==> src/rtl/btog_counter.sv <==
// ----------------------------------------------------------------------------
// btog_counter
//   Up/down binary counter whose every new value is presented as a registered
//   gray code (plus the matching binary value) in a one-entry output slot.
//   Adjacent codes in a step sequence differ by exactly one bit. This makes the
//   block suitable as a pointer or position source for a gray-to-binary
//   decoding path.
//
// Ports
//   clk        in   1      clock, all logic on posedge
//   rst        in   1      synchronous active-high reset (overrides load/en)
//   load       in   1      load load_bin into counter and output slot
//   load_bin   in   WIDTH  binary value to load
//   en         in   1      request one count step
//   up         in   1      step direction, 1 = +1, 0 = -1
//   out_ready  in   1      consumer accepts the current code
//   out_valid  out  1      slot holds a code not yet accepted
//   gray       out  WIDTH  registered gray code, always bin ^ (bin >> 1)
//   bin        out  WIDTH  registered binary value of the presented code
//   wrap       out  1      code came from a step crossing max->0 or 0->max
//
// Handshake: a code transfers on a rising edge where out_valid=1 and
// out_ready=1. out_valid never drops without a transfer unless reset occurs.
// A load replaces a pending code. While out_valid=1 and out_ready=0, the
// presented gray/bin/wrap stay stable.
// ----------------------------------------------------------------------------
module btog_counter #(
   parameter int WIDTH = 4
) (
   input  logic             clk,
   input  logic             rst,
   input  logic             load,
   input  logic [WIDTH-1:0] load_bin,
   input  logic             en,
   input  logic             up,
   input  logic             out_ready,
   output logic             out_valid,
   output logic [WIDTH-1:0] gray,
   output logic [WIDTH-1:0] bin,
   output logic             wrap
);

   // The output slot occupancy is the whole FSM. out_valid is the state.
   typedef enum logic {
      S_EMPTY = 1'b0,
      S_FULL  = 1'b1
   } state_t;

   state_t           r_state;
   state_t           w_state_nxt;

   logic [WIDTH-1:0] r_cnt;
   logic [WIDTH-1:0] r_gray;
   logic             r_wrap;

   logic             w_slot_free;
   logic             w_take_step;
   logic             w_update;
   logic [WIDTH-1:0] w_step_bin;
   logic [WIDTH-1:0] w_new_bin;
   logic             w_step_wrap;

   assign w_slot_free = (r_state == S_EMPTY) || out_ready;
   // A step that finds the slot busy is dropped. The requester keeps en high.
   assign w_take_step = en && !load && w_slot_free;
   assign w_update    = load || w_take_step;

   assign w_step_bin  = up ? (r_cnt + WIDTH'(1)) : (r_cnt - WIDTH'(1));
   assign w_step_wrap = up ? (r_cnt == {WIDTH{1'b1}}) : (r_cnt == '0);
   assign w_new_bin   = load ? load_bin : w_step_bin;

   // State register
   always_ff @(posedge clk) begin
      if (rst) begin
         r_state <= S_EMPTY;
      end else begin
         r_state <= w_state_nxt;
      end
   end

   // Next-state logic
   always_comb begin
      w_state_nxt = r_state;
      if (w_update) begin
         w_state_nxt = S_FULL;
      end else if ((r_state == S_FULL) && out_ready) begin
         w_state_nxt = S_EMPTY;
      end
   end

   // Output logic
   always_comb begin
      out_valid = (r_state == S_FULL);
   end

   // Counter and code registers. The counter value is also the presented
   // binary code, because both update together on every load or step.
   always_ff @(posedge clk) begin
      if (rst) begin
         r_cnt  <= '0;
         r_gray <= '0;
         r_wrap <= 1'b0;
      end else if (w_update) begin
         r_cnt  <= w_new_bin;
         r_gray <= w_new_bin ^ (w_new_bin >> 1);
         r_wrap <= load ? 1'b0 : w_step_wrap;
      end
   end

   assign bin  = r_cnt;
   assign gray = r_gray;
   assign wrap = r_wrap;

endmodule

==> config.mk <==
export PLATFORM = ihp-sg13g2
export DESIGN_NAME = btog_counter
export DESIGN_NICKNAME = d
export VERILOG_FILES = /design/src/rtl/btog_counter.sv
export SDC_FILE = /design/constraint.sdc
export NUM_CORES = 1
export LEC_CHECK = 0
export ABC_AREA = 1
export ABC_CLOCK_PERIOD_IN_PS = 1240
export BUFFER_PORTS_ARGS = -buffer_cell sg13g2_buf_2
export CAP_MARGIN = 15
export CELL_PAD_IN_SITES_DETAIL_PLACEMENT = 1
export CELL_PAD_IN_SITES_GLOBAL_PLACEMENT = 2
export CORE_AREA = 20 20 83 86
export CTS_BUF_LIST = sg13g2_buf_4 sg13g2_buf_8
export DETAILED_ROUTE_END_ITERATION = 8
export DIE_AREA = 0 0 103 106
export GPL_TIMING_DRIVEN = 0
export PLACE_DENSITY = 0.77
export SKIP_CTS_REPAIR_TIMING = 1
export SYNTH_ARGS = -nofsm -noshare
export SYNTH_HDL_FRONTEND = slang
export SYNTH_SLANG_ARGS = --single-unit
==> constraint.sdc <==
create_clock -name clk -period 1.24 [get_ports clk]
set_input_delay 0.248 -clock clk [delete_from_list [all_inputs] [get_ports clk]]
set_output_delay 0.248 -clock clk [all_outputs]
set_load 0.01 [all_outputs]
==> results of run 1 <==
## cells in the mapped netlist
master / n / area share [%]
nand2b_1: 2 / 1.6
inv_2: 5 / 3.3
dfrbpq_1: 9 / 40
nand3_1: 6 / 4.9
buf_1: 1 / 0.65
nor3_1: 2 / 1.6
xor2_1: 1 / 1.3
nand2_1: 19 / 12
nor2b_1: 5 / 4.1
a21oi_2: 2 / 2.6
inv_4: 1 / 0.98
nand2_2: 5 / 4.9
o21ai_1: 5 / 4.1
tiehi: 1 / 0.65
and2_1: 1 / 0.81
a21oi_1: 8 / 6.5
nor2_2: 3 / 2.9
inv_1: 4 / 2.0
xnor2_1: 1 / 1.3
nor2_1: 6 / 3.9
## flip-flops by register name, summed over array words and instances, names as in the netlist
signal	count
wrap	1
gray	4
out_valid	1
bin	3
## placed cells by master (no fill, tap or decap), drive strengths merged
cell type,n
nand2b,2
xnor2,1
tiehi,9
inv,11
nor2b,5
o21ai,5
a21oi,10
xor2,1
nor3,2
nor2,9
buf,24
and2,1
nand3,6
nand2,24
dfrbpq,9
## cells by family (layout without fill, tap and decap cells)
group,after synthesis,count (layout),share of synthesized area (%)
buffers and inverters,11,35,6.84
AO/OA/AOI/OAI,15,15,13.2
flip-flops,9,9,39.6
AND/OR/NAND/NOR,49,49,37.1
other,1,9,0.651
XOR/XNOR,2,2,2.61
## power by group
group / internal [uW] / switching [uW]
logic: 64.8 / 87.2
registers: 424 / 16.0
clock network: 91.2 / 70.8
## final cells by class
cell class	count	area share, %
buffer	1	0.518
clock buffer	3	3.11
clock inverter	1	0.389
inverter	10	4.92
multi-input combinational	66	42.1
sequential	9	31.5
tie	9	4.66
timing repair buffer	20	12.8
## final timing paths
kind | slack [ns] | to | cells past startpoint | startpoint
worst max-delay path | 0.17 | gray[2] | 10 | out_valid
worst min-delay path | 0.23 | bin[1] | 2 | rst
worst max register to register | 0.17 | gray[2] | 10 | out_valid
worst min register to register | 0.31 | wrap | 2 | wrap
## stage by stage
stage / std cells / setup WS [ns] / total power (uW) / util (%)
after floorplan: 95 / 0.303 / 540 / -
after global placement: 114 / 0.100 / 596 / 35.6
after detailed placement: 115 / 0.0194 / 600 / 35.8
after CTS: 119 / 0.158 / 763 / 37.1
after global routing: 119 / 0.0473 / 795 / 37.1
final: 119 / 0.167 / 754 / 37.1
## metal layers
layer,wire (um),track usage (%),vias up
Metal1,-,-,339
Metal2,1540,8.78,230
Metal3,939,4.81,0
Metal4,0,0,0
Metal5,0,0,-
## critical path, delay by kind of cell, from the launching register on
family,cells,cell delay (ns)
buf+inv,2,0.23
flops,1,0.19
simple gates,8,0.54
==> summary.md, run 1 <==
| Metric | Value |
|---|---|
| Final setup TNS | `0 ns` |
| Boundary Pins | `20` |
| Minimum clock period | `1.07 ns` |
| CP cell instances | `nand2b_1 > nand2_1 > nand2_2 > inv_2 > buf_1 > nor2_1 > nand2_1 > nand2_1 > nor2b_1 > nor2b_1` |
| Final worst-path cycle share | `86.6%` |
| Worst-skew pair later-pin latency | `0.17 ns` |
| Cells after Synth | `87` |
| Die area | `10900 um^2` |
| Synth warnings | `1` |
| PortBufs | `19` |
| Hold crit path type | `primary input to flip-flop` |
| CP max FO | `8` |
| Clock sink count | `9` |
| Max-cap viol count | `0` |
| Via density | `4.78` |
| Number of diodes | `0` |
| P_leak | `0.140 uW` |
| First-pass GRT wire length | `3.82 mm` |
| WL final | `2.48 mm` |
| WHS | `0.230 ns` |
| Via count of the routed design | `569` |
| Total gr overflow | `0` |
| Starting Density | `29.5%` |
| DR DRC count | `0` |
| CTS tree | `built` |
| Nets | `130` |
| Cell Pwr Density | `538 nW/um^2` |
| Final setup fails | `0` |
| CTS Buf Count | `3` |
| Arr. time, crit path | `1.13 ns` |
| Initial DRC count | `24` |
| Fin. Hold Viols | `0` |
| RSZ-0062 raised after global routing | `false` |
| Final ANT Viol Nets | `0` |
| Worst VDD drop | `0.00512 V` |
| Fin area | `1400 um^2` |
| Synth Cell Area | `1110 um^2` |
| Initial DRT Pass Iterations | `2` |
| Fraction of layout instances using a drive strength above 1 | `31.9%` |
| Fillers | `304` |
| Detailed Place HPWL | `2.12 mm` |
| Htree depth | `1` |
| Crit start category | `flip-flop` |
| Slew HR | `92.7%` |
| Sequential cell area fraction in the yosys report | `39.6%` |
| Max Root-Sink Buffers | `2` |
| GPL Wtd Cong | `0.480` |
| Status | `completed` |
| Initial antenna violation count | `0` |
| Measured slew at the worst slew-check pin | `0.184 ns` |
| Slowest cell on the critical path | `dfrbpq_1` |
| Vias in the first global route | `617` |
| Largest net degree at the start of global routing | `9` |
| Total Routing Usage GR | `3.25%` |
| Final Skew | `0.00216 ns` |
| Max Fclk | `0.932 GHz` |
| Synth unique cells | `20` |
| Multi-input gate area | `590 um^2` |
| Clock-pin slew on the worst setup and hold paths | `0.04 ns` |
| Clk root buf | `buf_4` |
| CP endpoint kind | `flip-flop` |
| Core ar. | `3770 um^2` |
| CP required | `1.30 ns` |
| Crit path largest cell delay | `0.19 ns` |
| Area growth, synth to finish | `25.7%` |
| Die Y | `106 um` |
| Core Rows | `16` |
| Area post-placement | `1350 um^2` |
| Register Area | `441 um^2` |
| Tap Cells | `0` |
| WL per Instance | `20.8 um` |
| Yosys reg bits | `9` |
| Most numerous cell on the critical path | `nand2_1` |
| Syn Area/Cell | `12.8 um^2` |
| Pins over their fanout limit | `0` |
| Count of pins over their slew limit | `0` |
| Crit path kind | `flip-flop to flip-flop` |
| Die width | `103 um` |
Note: power is estimated with default switching activity, not from simulation.
==> run 2: changes to the inputs <==
--- a/config.mk
+++ b/config.mk
@@ -16,6 +16,7 @@
 export DETAILED_ROUTE_END_ITERATION = 8
 export DIE_AREA = 0 0 103 106
 export GPL_TIMING_DRIVEN = 0
+export MAX_ROUTING_LAYER = Metal4
 export PLACE_DENSITY = 0.77
 export SKIP_CTS_REPAIR_TIMING = 1
 export SYNTH_ARGS = -nofsm -noshare
==> run 2 against run 1 <==
Global-route usage up 1.3 points. Register-to-register slack hardly changed. Via count down 0.70%. Clock power is essentially flat. Core utilization did not move. Maximum frequency grew 0.68%. Sequential power is essentially flat. Critical endpoint unchanged.
==> summary.md, run 2 (synthesized netlist as in run 1, its figures left out) <==
| Metric | Value |
|---|---|
| Status | `completed (unchanged)` |
| Total Routing Usage GR | `4.56% (was 3.25%)` |
| Starting Density | `29.5% (unchanged)` |
| Metal2 wire length | `1.52 mm (was 1.54 mm)` |
| Crit path kind | `flip-flop to flip-flop (unchanged)` |
| Boundary Pins | `20 (unchanged)` |
| Crit start category | `flip-flop (unchanged)` |
| Sw Pwr | `172 uW (was 174 uW)` |
| Via density | `4.75 (was 4.78)` |
| Setup WS post-layout | `0.174 ns (was 0.167 ns)` |
| Metal3 wire len | `937 um (was 939 um)` |
| DR DRC count | `0 (unchanged)` |
| Die Y | `106 um (unchanged)` |
| CP max FO | `8 (unchanged)` |
| Via count of the routed design | `565 (was 569)` |
| Fillers | `304 (unchanged)` |
| Tap Cells | `0 (unchanged)` |
| Area growth, synth to finish | `25.7% (unchanged)` |
| Fraction of layout instances using a drive strength above 1 | `31.9% (unchanged)` |
| CP delay by family, top | `simple AND/OR/NAND/NOR gates (unchanged)` |
| CP cell instances | `nand2b_1 > nand2_1 > nand2_2 > inv_2 > buf_1 > nor2_1 > nand2_1 > nand2_1 > nor2b_1 > nor2b_1 (unchanged)` |
| Crit path buffers/inverters | `2 (unchanged)` |
| Sw frac | `22.9% (was 23.1%)` |
| Core Rows | `16 (unchanged)` |
| Clock-pin slew on the worst setup and hold paths | `0.04 ns (about the same)` |
| Number of diodes | `0 (unchanged)` |
| Total gr overflow | `0 (unchanged)` |
| Pre-CTS WS | `0.0194 ns (unchanged)` |
| Crit path largest cell delay | `0.19 ns (about the same)` |
| Max-cap viol count | `0 (unchanged)` |
| Core ar. | `3770 um^2 (unchanged)` |
| CTS Buf Count | `3 (unchanged)` |
| Nets | `130 (unchanged)` |
| Initial antenna violation count | `0 (unchanged)` |
| Initial DRT Pass Iterations | `2 (unchanged)` |
| Max Root-Sink Buffers | `2 (unchanged)` |
| CP endpoint kind | `flip-flop (unchanged)` |
| Clk root buf | `buf_4 (unchanged)` |
| Final Skew | `0.00151 ns (was 0.00216 ns)` |
| Clock sink count | `9 (unchanged)` |
| Largest net degree at the start of global routing | `9 (unchanged)` |
| PortBufs | `19 (unchanged)` |
| Cell Pwr Density | `537 nW/um^2 (was 538 nW/um^2)` |
| Slowest cell on the critical path | `dfrbpq_1 (unchanged)` |
| Htree depth | `1 (unchanged)` |
| Final ANT Viol Nets | `0 (unchanged)` |
| RSZ-0062 raised after global routing | `false (unchanged)` |
| Final setup TNS | `0 ns (unchanged)` |
| Final setup fails | `0 (unchanged)` |
| Pins over their fanout limit | `0 (unchanged)` |
| Worst-skew pair later-pin latency | `0.17 ns (about the same)` |
| Minimum clock period | `1.07 ns (about the same)` |
| Sequential power share | `58.5% (was 58.3%)` |
| Multi-input gate area | `590 um^2 (unchanged)` |
| Pwr Total | `752 uW (was 754 uW)` |
| GPL Wtd Cong | `0.589 (was 0.480)` |
| Arr. time, crit path | `1.12 ns (was 1.13 ns)` |
| Count of pins over their slew limit | `0 (unchanged)` |
| Comb pwr share | `20.2% (about the same)` |
| Hold crit path type | `primary input to flip-flop (unchanged)` |
| Vias in the first global route | `623 (was 617)` |
| Highest-count cells in the layout ignoring fill and taps | `19 x nand2_1, 19 x buf_2, 9 x dfrbpq_1, 9 x tiehi, 8 x a21oi_1 (unchanged)` |
| Measured slew at the worst slew-check pin | `0.180 ns (was 0.184 ns)` |
| CP required | `1.30 ns (about the same)` |
| Uppermost layer routed | `Metal3 (unchanged)` |
| Register Area | `441 um^2 (unchanged)` |
| Routed wl Metal4 | `0 um (unchanged)` |
| Most numerous cell on the critical path | `nand2_1 (unchanged)` |
| Die area | `10900 um^2 (unchanged)` |
| Detailed Place HPWL | `2.12 mm (unchanged)` |
| Final worst-path cycle share | `86.0% (was 86.6%)` |
| Fin. Hold Viols | `0 (unchanged)` |
| CTS tree | `built (unchanged)` |
| Initial DRC count | `26 (was 24)` |
| First-pass GRT wire length | `3.82 mm (unchanged)` |
| P_leak | `0.140 uW (unchanged)` |
| Clock share of power | `21.3% (was 21.5%)` |
| Max Fclk | `0.938 GHz (was 0.932 GHz)` |
| Largest register FFs | `4 (unchanged)` |
| WL final | `2.46 mm (was 2.48 mm)` |
| Internal Power | `580 uW (about the same)` |
| Worst VDD drop | `0.00511 V (was 0.00512 V)` |
| Die width | `103 um (unchanged)` |
| Slew HR | `92.8% (was 92.7%)` |
| WL per Instance | `20.7 um (was 20.8 um)` |
==> run 2: cell counts in the layout (fill, tap and decap cells not counted) <==
Identical to the previous run, type by type.
==> run 2: power by group through the flow <==
| stage | clock network (uW) | logic, uW | registers (uW) |
|---|---|---|---|
| 5_1_grt | 180 | 172 | 443 |
| 3_5_place_dp | 0 | 155 | 445 |
| 6_report | 161 | 152 | 440 |
| 2_1_floorplan | 0 | 93.2 | 447 |
| 4_1_cts | 166 | 156 | 441 |
| 3_3_place_gp | 0 | 151 | 445 |
==> run 2: final timing paths <==
path / cells after the start / to / slack (ns) / startpoint
setup / recovery: 10 / gray[2] / 0.17 / out_valid
hold / removal: 2 / bin[1] / 0.23 / rst
setup reg to reg: 10 / gray[2] / 0.17 / out_valid
hold reg to reg: 2 / wrap / 0.31 / wrap
==> run 2: layout make-up <==
type	instances	area share (%)
plain buffers	1	0.518
clock buffers	3	3.11
clock inverters	1	0.389
inverters	10	4.92
multi-input cells	66	42.1
flip-flops and latches	9	31.5
tie cells	9	4.66
repair buffers	20	12.8
==> run 2: worst reg2reg max path: cells and delay by family (launching register included) <==
kind                   cells  stage delay [ns]
DFF                        1             0.19
buffers and inverters      2             0.23
and+or+nand+nor            8             0.54
==> run 2: per-stage QoR <==
| stage | std cells | area, um^2 | hold WS [ns] | utilization (%) |
|---|---|---|---|---|
| 2_1_floorplan | 95 | 1170 | 0.301 | - |
| 3_3_place_gp | 114 | 1340 | 0.297 | 35.6 |
| 3_5_place_dp | 115 | 1350 | 0.309 | 35.8 |
| 4_1_cts | 119 | 1400 | 0.227 | 37.1 |
| 5_1_grt | 119 | 1400 | 0.224 | 37.1 |
| 6_report | 119 | 1400 | 0.230 | 37.1 |
==> run 2: routing by layer <==
metal   up-vias  GRT usage (%)
Metal1      340              -
Metal2      225           8.78
Metal3        0           4.81
Metal4        0              0
Metal5        -              -
==> run 3: changes to the inputs <==
--- a/config.mk
+++ b/config.mk
@@ -17,7 +17,7 @@
 export DIE_AREA = 0 0 103 106
 export GPL_TIMING_DRIVEN = 0
 export MAX_ROUTING_LAYER = Metal4
-export PLACE_DENSITY = 0.77
+export PLACE_DENSITY = 0.81
 export SKIP_CTS_REPAIR_TIMING = 1
 export SYNTH_ARGS = -nofsm -noshare
 export SYNTH_HDL_FRONTEND = slang
==> run 3 against run 2 <==
Critical path depth unchanged. Flip-flop and latch count did not move. Die area unchanged. Sequential share of layout area unchanged. Cell count is the same. Critical path type unchanged. Critical endpoint unchanged. Largest power group unchanged. Highest routed layer is now Metal4.
==> summary.md, run 3 (synthesized netlist as in run 1, its figures left out) <==
| Metric | Value |
|---|---|
| Status | `completed (unchanged)` |
| Final Skew | `0.00237 ns (was 0.00151 ns)` |
| Final setup fails | `0 (unchanged)` |
| Fraction of layout instances using a drive strength above 1 | `31.9% (unchanged)` |
| P_leak | `0.141 uW (was 0.140 uW)` |
| Slew HR | `92.8% (about the same)` |
| Nets | `130 (unchanged)` |
| Die Y | `106 um (unchanged)` |
| Largest net degree at the start of global routing | `9 (unchanged)` |
| Multi-input gate area | `590 um^2 (unchanged)` |
| Final ANT Viol Nets | `0 (unchanged)` |
| CP max FO | `8 (unchanged)` |
| Boundary Pins | `20 (unchanged)` |
| Via density | `4.88 (was 4.75)` |
| Crit path kind | `flip-flop to flip-flop (unchanged)` |
| Total gr overflow | `0 (unchanged)` |
| Pre-CTS WS | `-0.00122 ns (was 0.0194 ns)` |
| Crit path buffers/inverters | `2 (unchanged)` |
| CP endpoint kind | `flip-flop (unchanged)` |
| Worst VDD drop | `0.00492 V (was 0.00511 V)` |
| Core Rows | `16 (unchanged)` |
| GPL Wtd Cong | `0.588 (was 0.589)` |
| Count of pins over their slew limit | `0 (unchanged)` |
| Largest register FFs | `4 (unchanged)` |
| Core ar. | `3770 um^2 (unchanged)` |
| CP required | `1.29 ns (was 1.30 ns)` |
| Number of diodes | `0 (unchanged)` |
| Fillers | `294 (was 304)` |
| DR DRC count | `0 (unchanged)` |
| WL final | `2.47 mm (was 2.46 mm)` |
| Measured slew at the worst slew-check pin | `0.180 ns (about the same)` |
| Vias in the first global route | `641 (was 623)` |
| Register Area | `441 um^2 (unchanged)` |
| Routed wl Metal4 | `14 um (was 0 um)` |
| Arr. time, crit path | `1.13 ns (was 1.12 ns)` |
| Final worst-path cycle share | `87.2% (was 86.0%)` |
| Die width | `103 um (unchanged)` |
| Max Root-Sink Buffers | `2 (unchanged)` |
| Fin area | `1400 um^2 (unchanged)` |
| Hold crit path type | `primary input to flip-flop (unchanged)` |
| Metal2 wire length | `1.47 mm (was 1.52 mm)` |
| Initial DRT Pass Iterations | `3 (was 2)` |
| Area growth, synth to finish | `25.7% (unchanged)` |
| CTS Buf Count | `3 (unchanged)` |
| Minimum clock period | `1.08 ns (was 1.07 ns)` |
| Most numerous cell on the critical path | `nand2_1 (unchanged)` |
| Clk root buf | `buf_4 (unchanged)` |
| Max Fclk | `0.925 GHz (was 0.938 GHz)` |
| Max-cap viol count | `0 (unchanged)` |
| Initial antenna violation count | `0 (unchanged)` |
| Initial DRC count | `19 (was 26)` |
| Cell Pwr Density | `534 nW/um^2 (was 537 nW/um^2)` |
| Tap Cells | `0 (unchanged)` |
| Clock-pin slew on the worst setup and hold paths | `0.04 ns (about the same)` |
| WL per Instance | `20.7 um (about the same)` |
| Fin. Hold Viols | `0 (unchanged)` |
| RSZ-0062 raised after global routing | `false (unchanged)` |
| First-pass GRT wire length | `3.87 mm (was 3.82 mm)` |
| PortBufs | `19 (unchanged)` |
| CTS tree | `built (unchanged)` |
| Worst-skew pair later-pin latency | `0.16 ns (was 0.17 ns)` |
| Total Routing Usage GR | `4.52% (was 4.56%)` |
| Slowest cell on the critical path | `dfrbpq_1 (unchanged)` |
| Htree depth | `1 (unchanged)` |
| Detailed Place HPWL | `2.17 mm (was 2.12 mm)` |
| Area post-placement | `1350 um^2 (unchanged)` |
| Metal3 wire len | `986 um (was 937 um)` |
| Starting Density | `29.5% (unchanged)` |
| Pins over their fanout limit | `0 (unchanged)` |
| Clock sink count | `9 (unchanged)` |
| Die area | `10900 um^2 (unchanged)` |
| CP cell instances | `nand2b_1 > nand2_1 > nand2_2 > inv_2 > buf_1 > nor2_1 > nand2_1 > nand2_1 > nor2b_1 > nor2b_1 (unchanged)` |
| Via count of the routed design | `581 (was 565)` |
| Highest-count cells in the layout ignoring fill and taps | `19 x nand2_1, 19 x buf_2, 9 x dfrbpq_1, 9 x tiehi, 8 x a21oi_1 (unchanged)` |
| Crit path largest cell delay | `0.18 ns (was 0.19 ns)` |
| Setup WS post-layout | `0.159 ns (was 0.174 ns)` |
| Crit start category | `flip-flop (unchanged)` |
| CP delay by family, top | `simple AND/OR/NAND/NOR gates (unchanged)` |
## run 3: where the power goes
group	internal, uW	switching [uW]
Clock	91.0	64.0
Combinational	64.8	87.6
Sequential	424	16.2
Total	580	168
## run 3: per-stage QoR
stage          setup TNS, ns  utilization (%)  cells  hold WS, ns  total power (uW)
2_1_floorplan              0                -     95        0.301               540
3_3_place_gp               0             35.6    114        0.293               595
3_5_place_dp        -0.00122             35.8    115        0.299               601
4_1_cts                    0             37.1    119        0.222               759
5_1_grt                    0             37.1    119        0.220               793
6_report                   0             37.1    119        0.223               748
## run 3: area by class of cell
type / instances / area share (%)
multi-input combinational: 66 / 42.1
clock buffer: 3 / 3.11
timing repair buffer: 20 / 12.8
tie: 9 / 4.66
inverter: 10 / 4.92
buffer: 1 / 0.518
clock inverter: 1 / 0.389
sequential: 9 / 31.5
## run 3: worst paths after layout
path / from / end / slack [ns] / depth (start not counted)
setup / recovery: out_valid / gray[2] / 0.16 / 10
hold / removal: rst / bin[1] / 0.22 / 2
setup reg to reg: out_valid / gray[2] / 0.16 / 10
hold reg to reg: wrap / wrap / 0.31 / 2
## run 3: worst reg2reg max path: stages, from the launching register on
cell      delay [ns]
dfrbpq_1        0.18
nand2b_1        0.07
nand2_1         0.06
nand2_2         0.11
inv_2           0.06
buf_1           0.18
nor2_1          0.10
nand2_1         0.05
nand2_1         0.05
nor2b_1         0.06
nor2b_1         0.04
## run 3: layer usage
metal | global-route usage [%] | vias to the layer above | part of all wire (%)
Metal1 | - | 336 | -
Metal2 | 8.74 | 243 | 59
Metal3 | 4.74 | 2 | 40
Metal4 | 0 | 0 | 0.57
Metal5 | - | - | 0
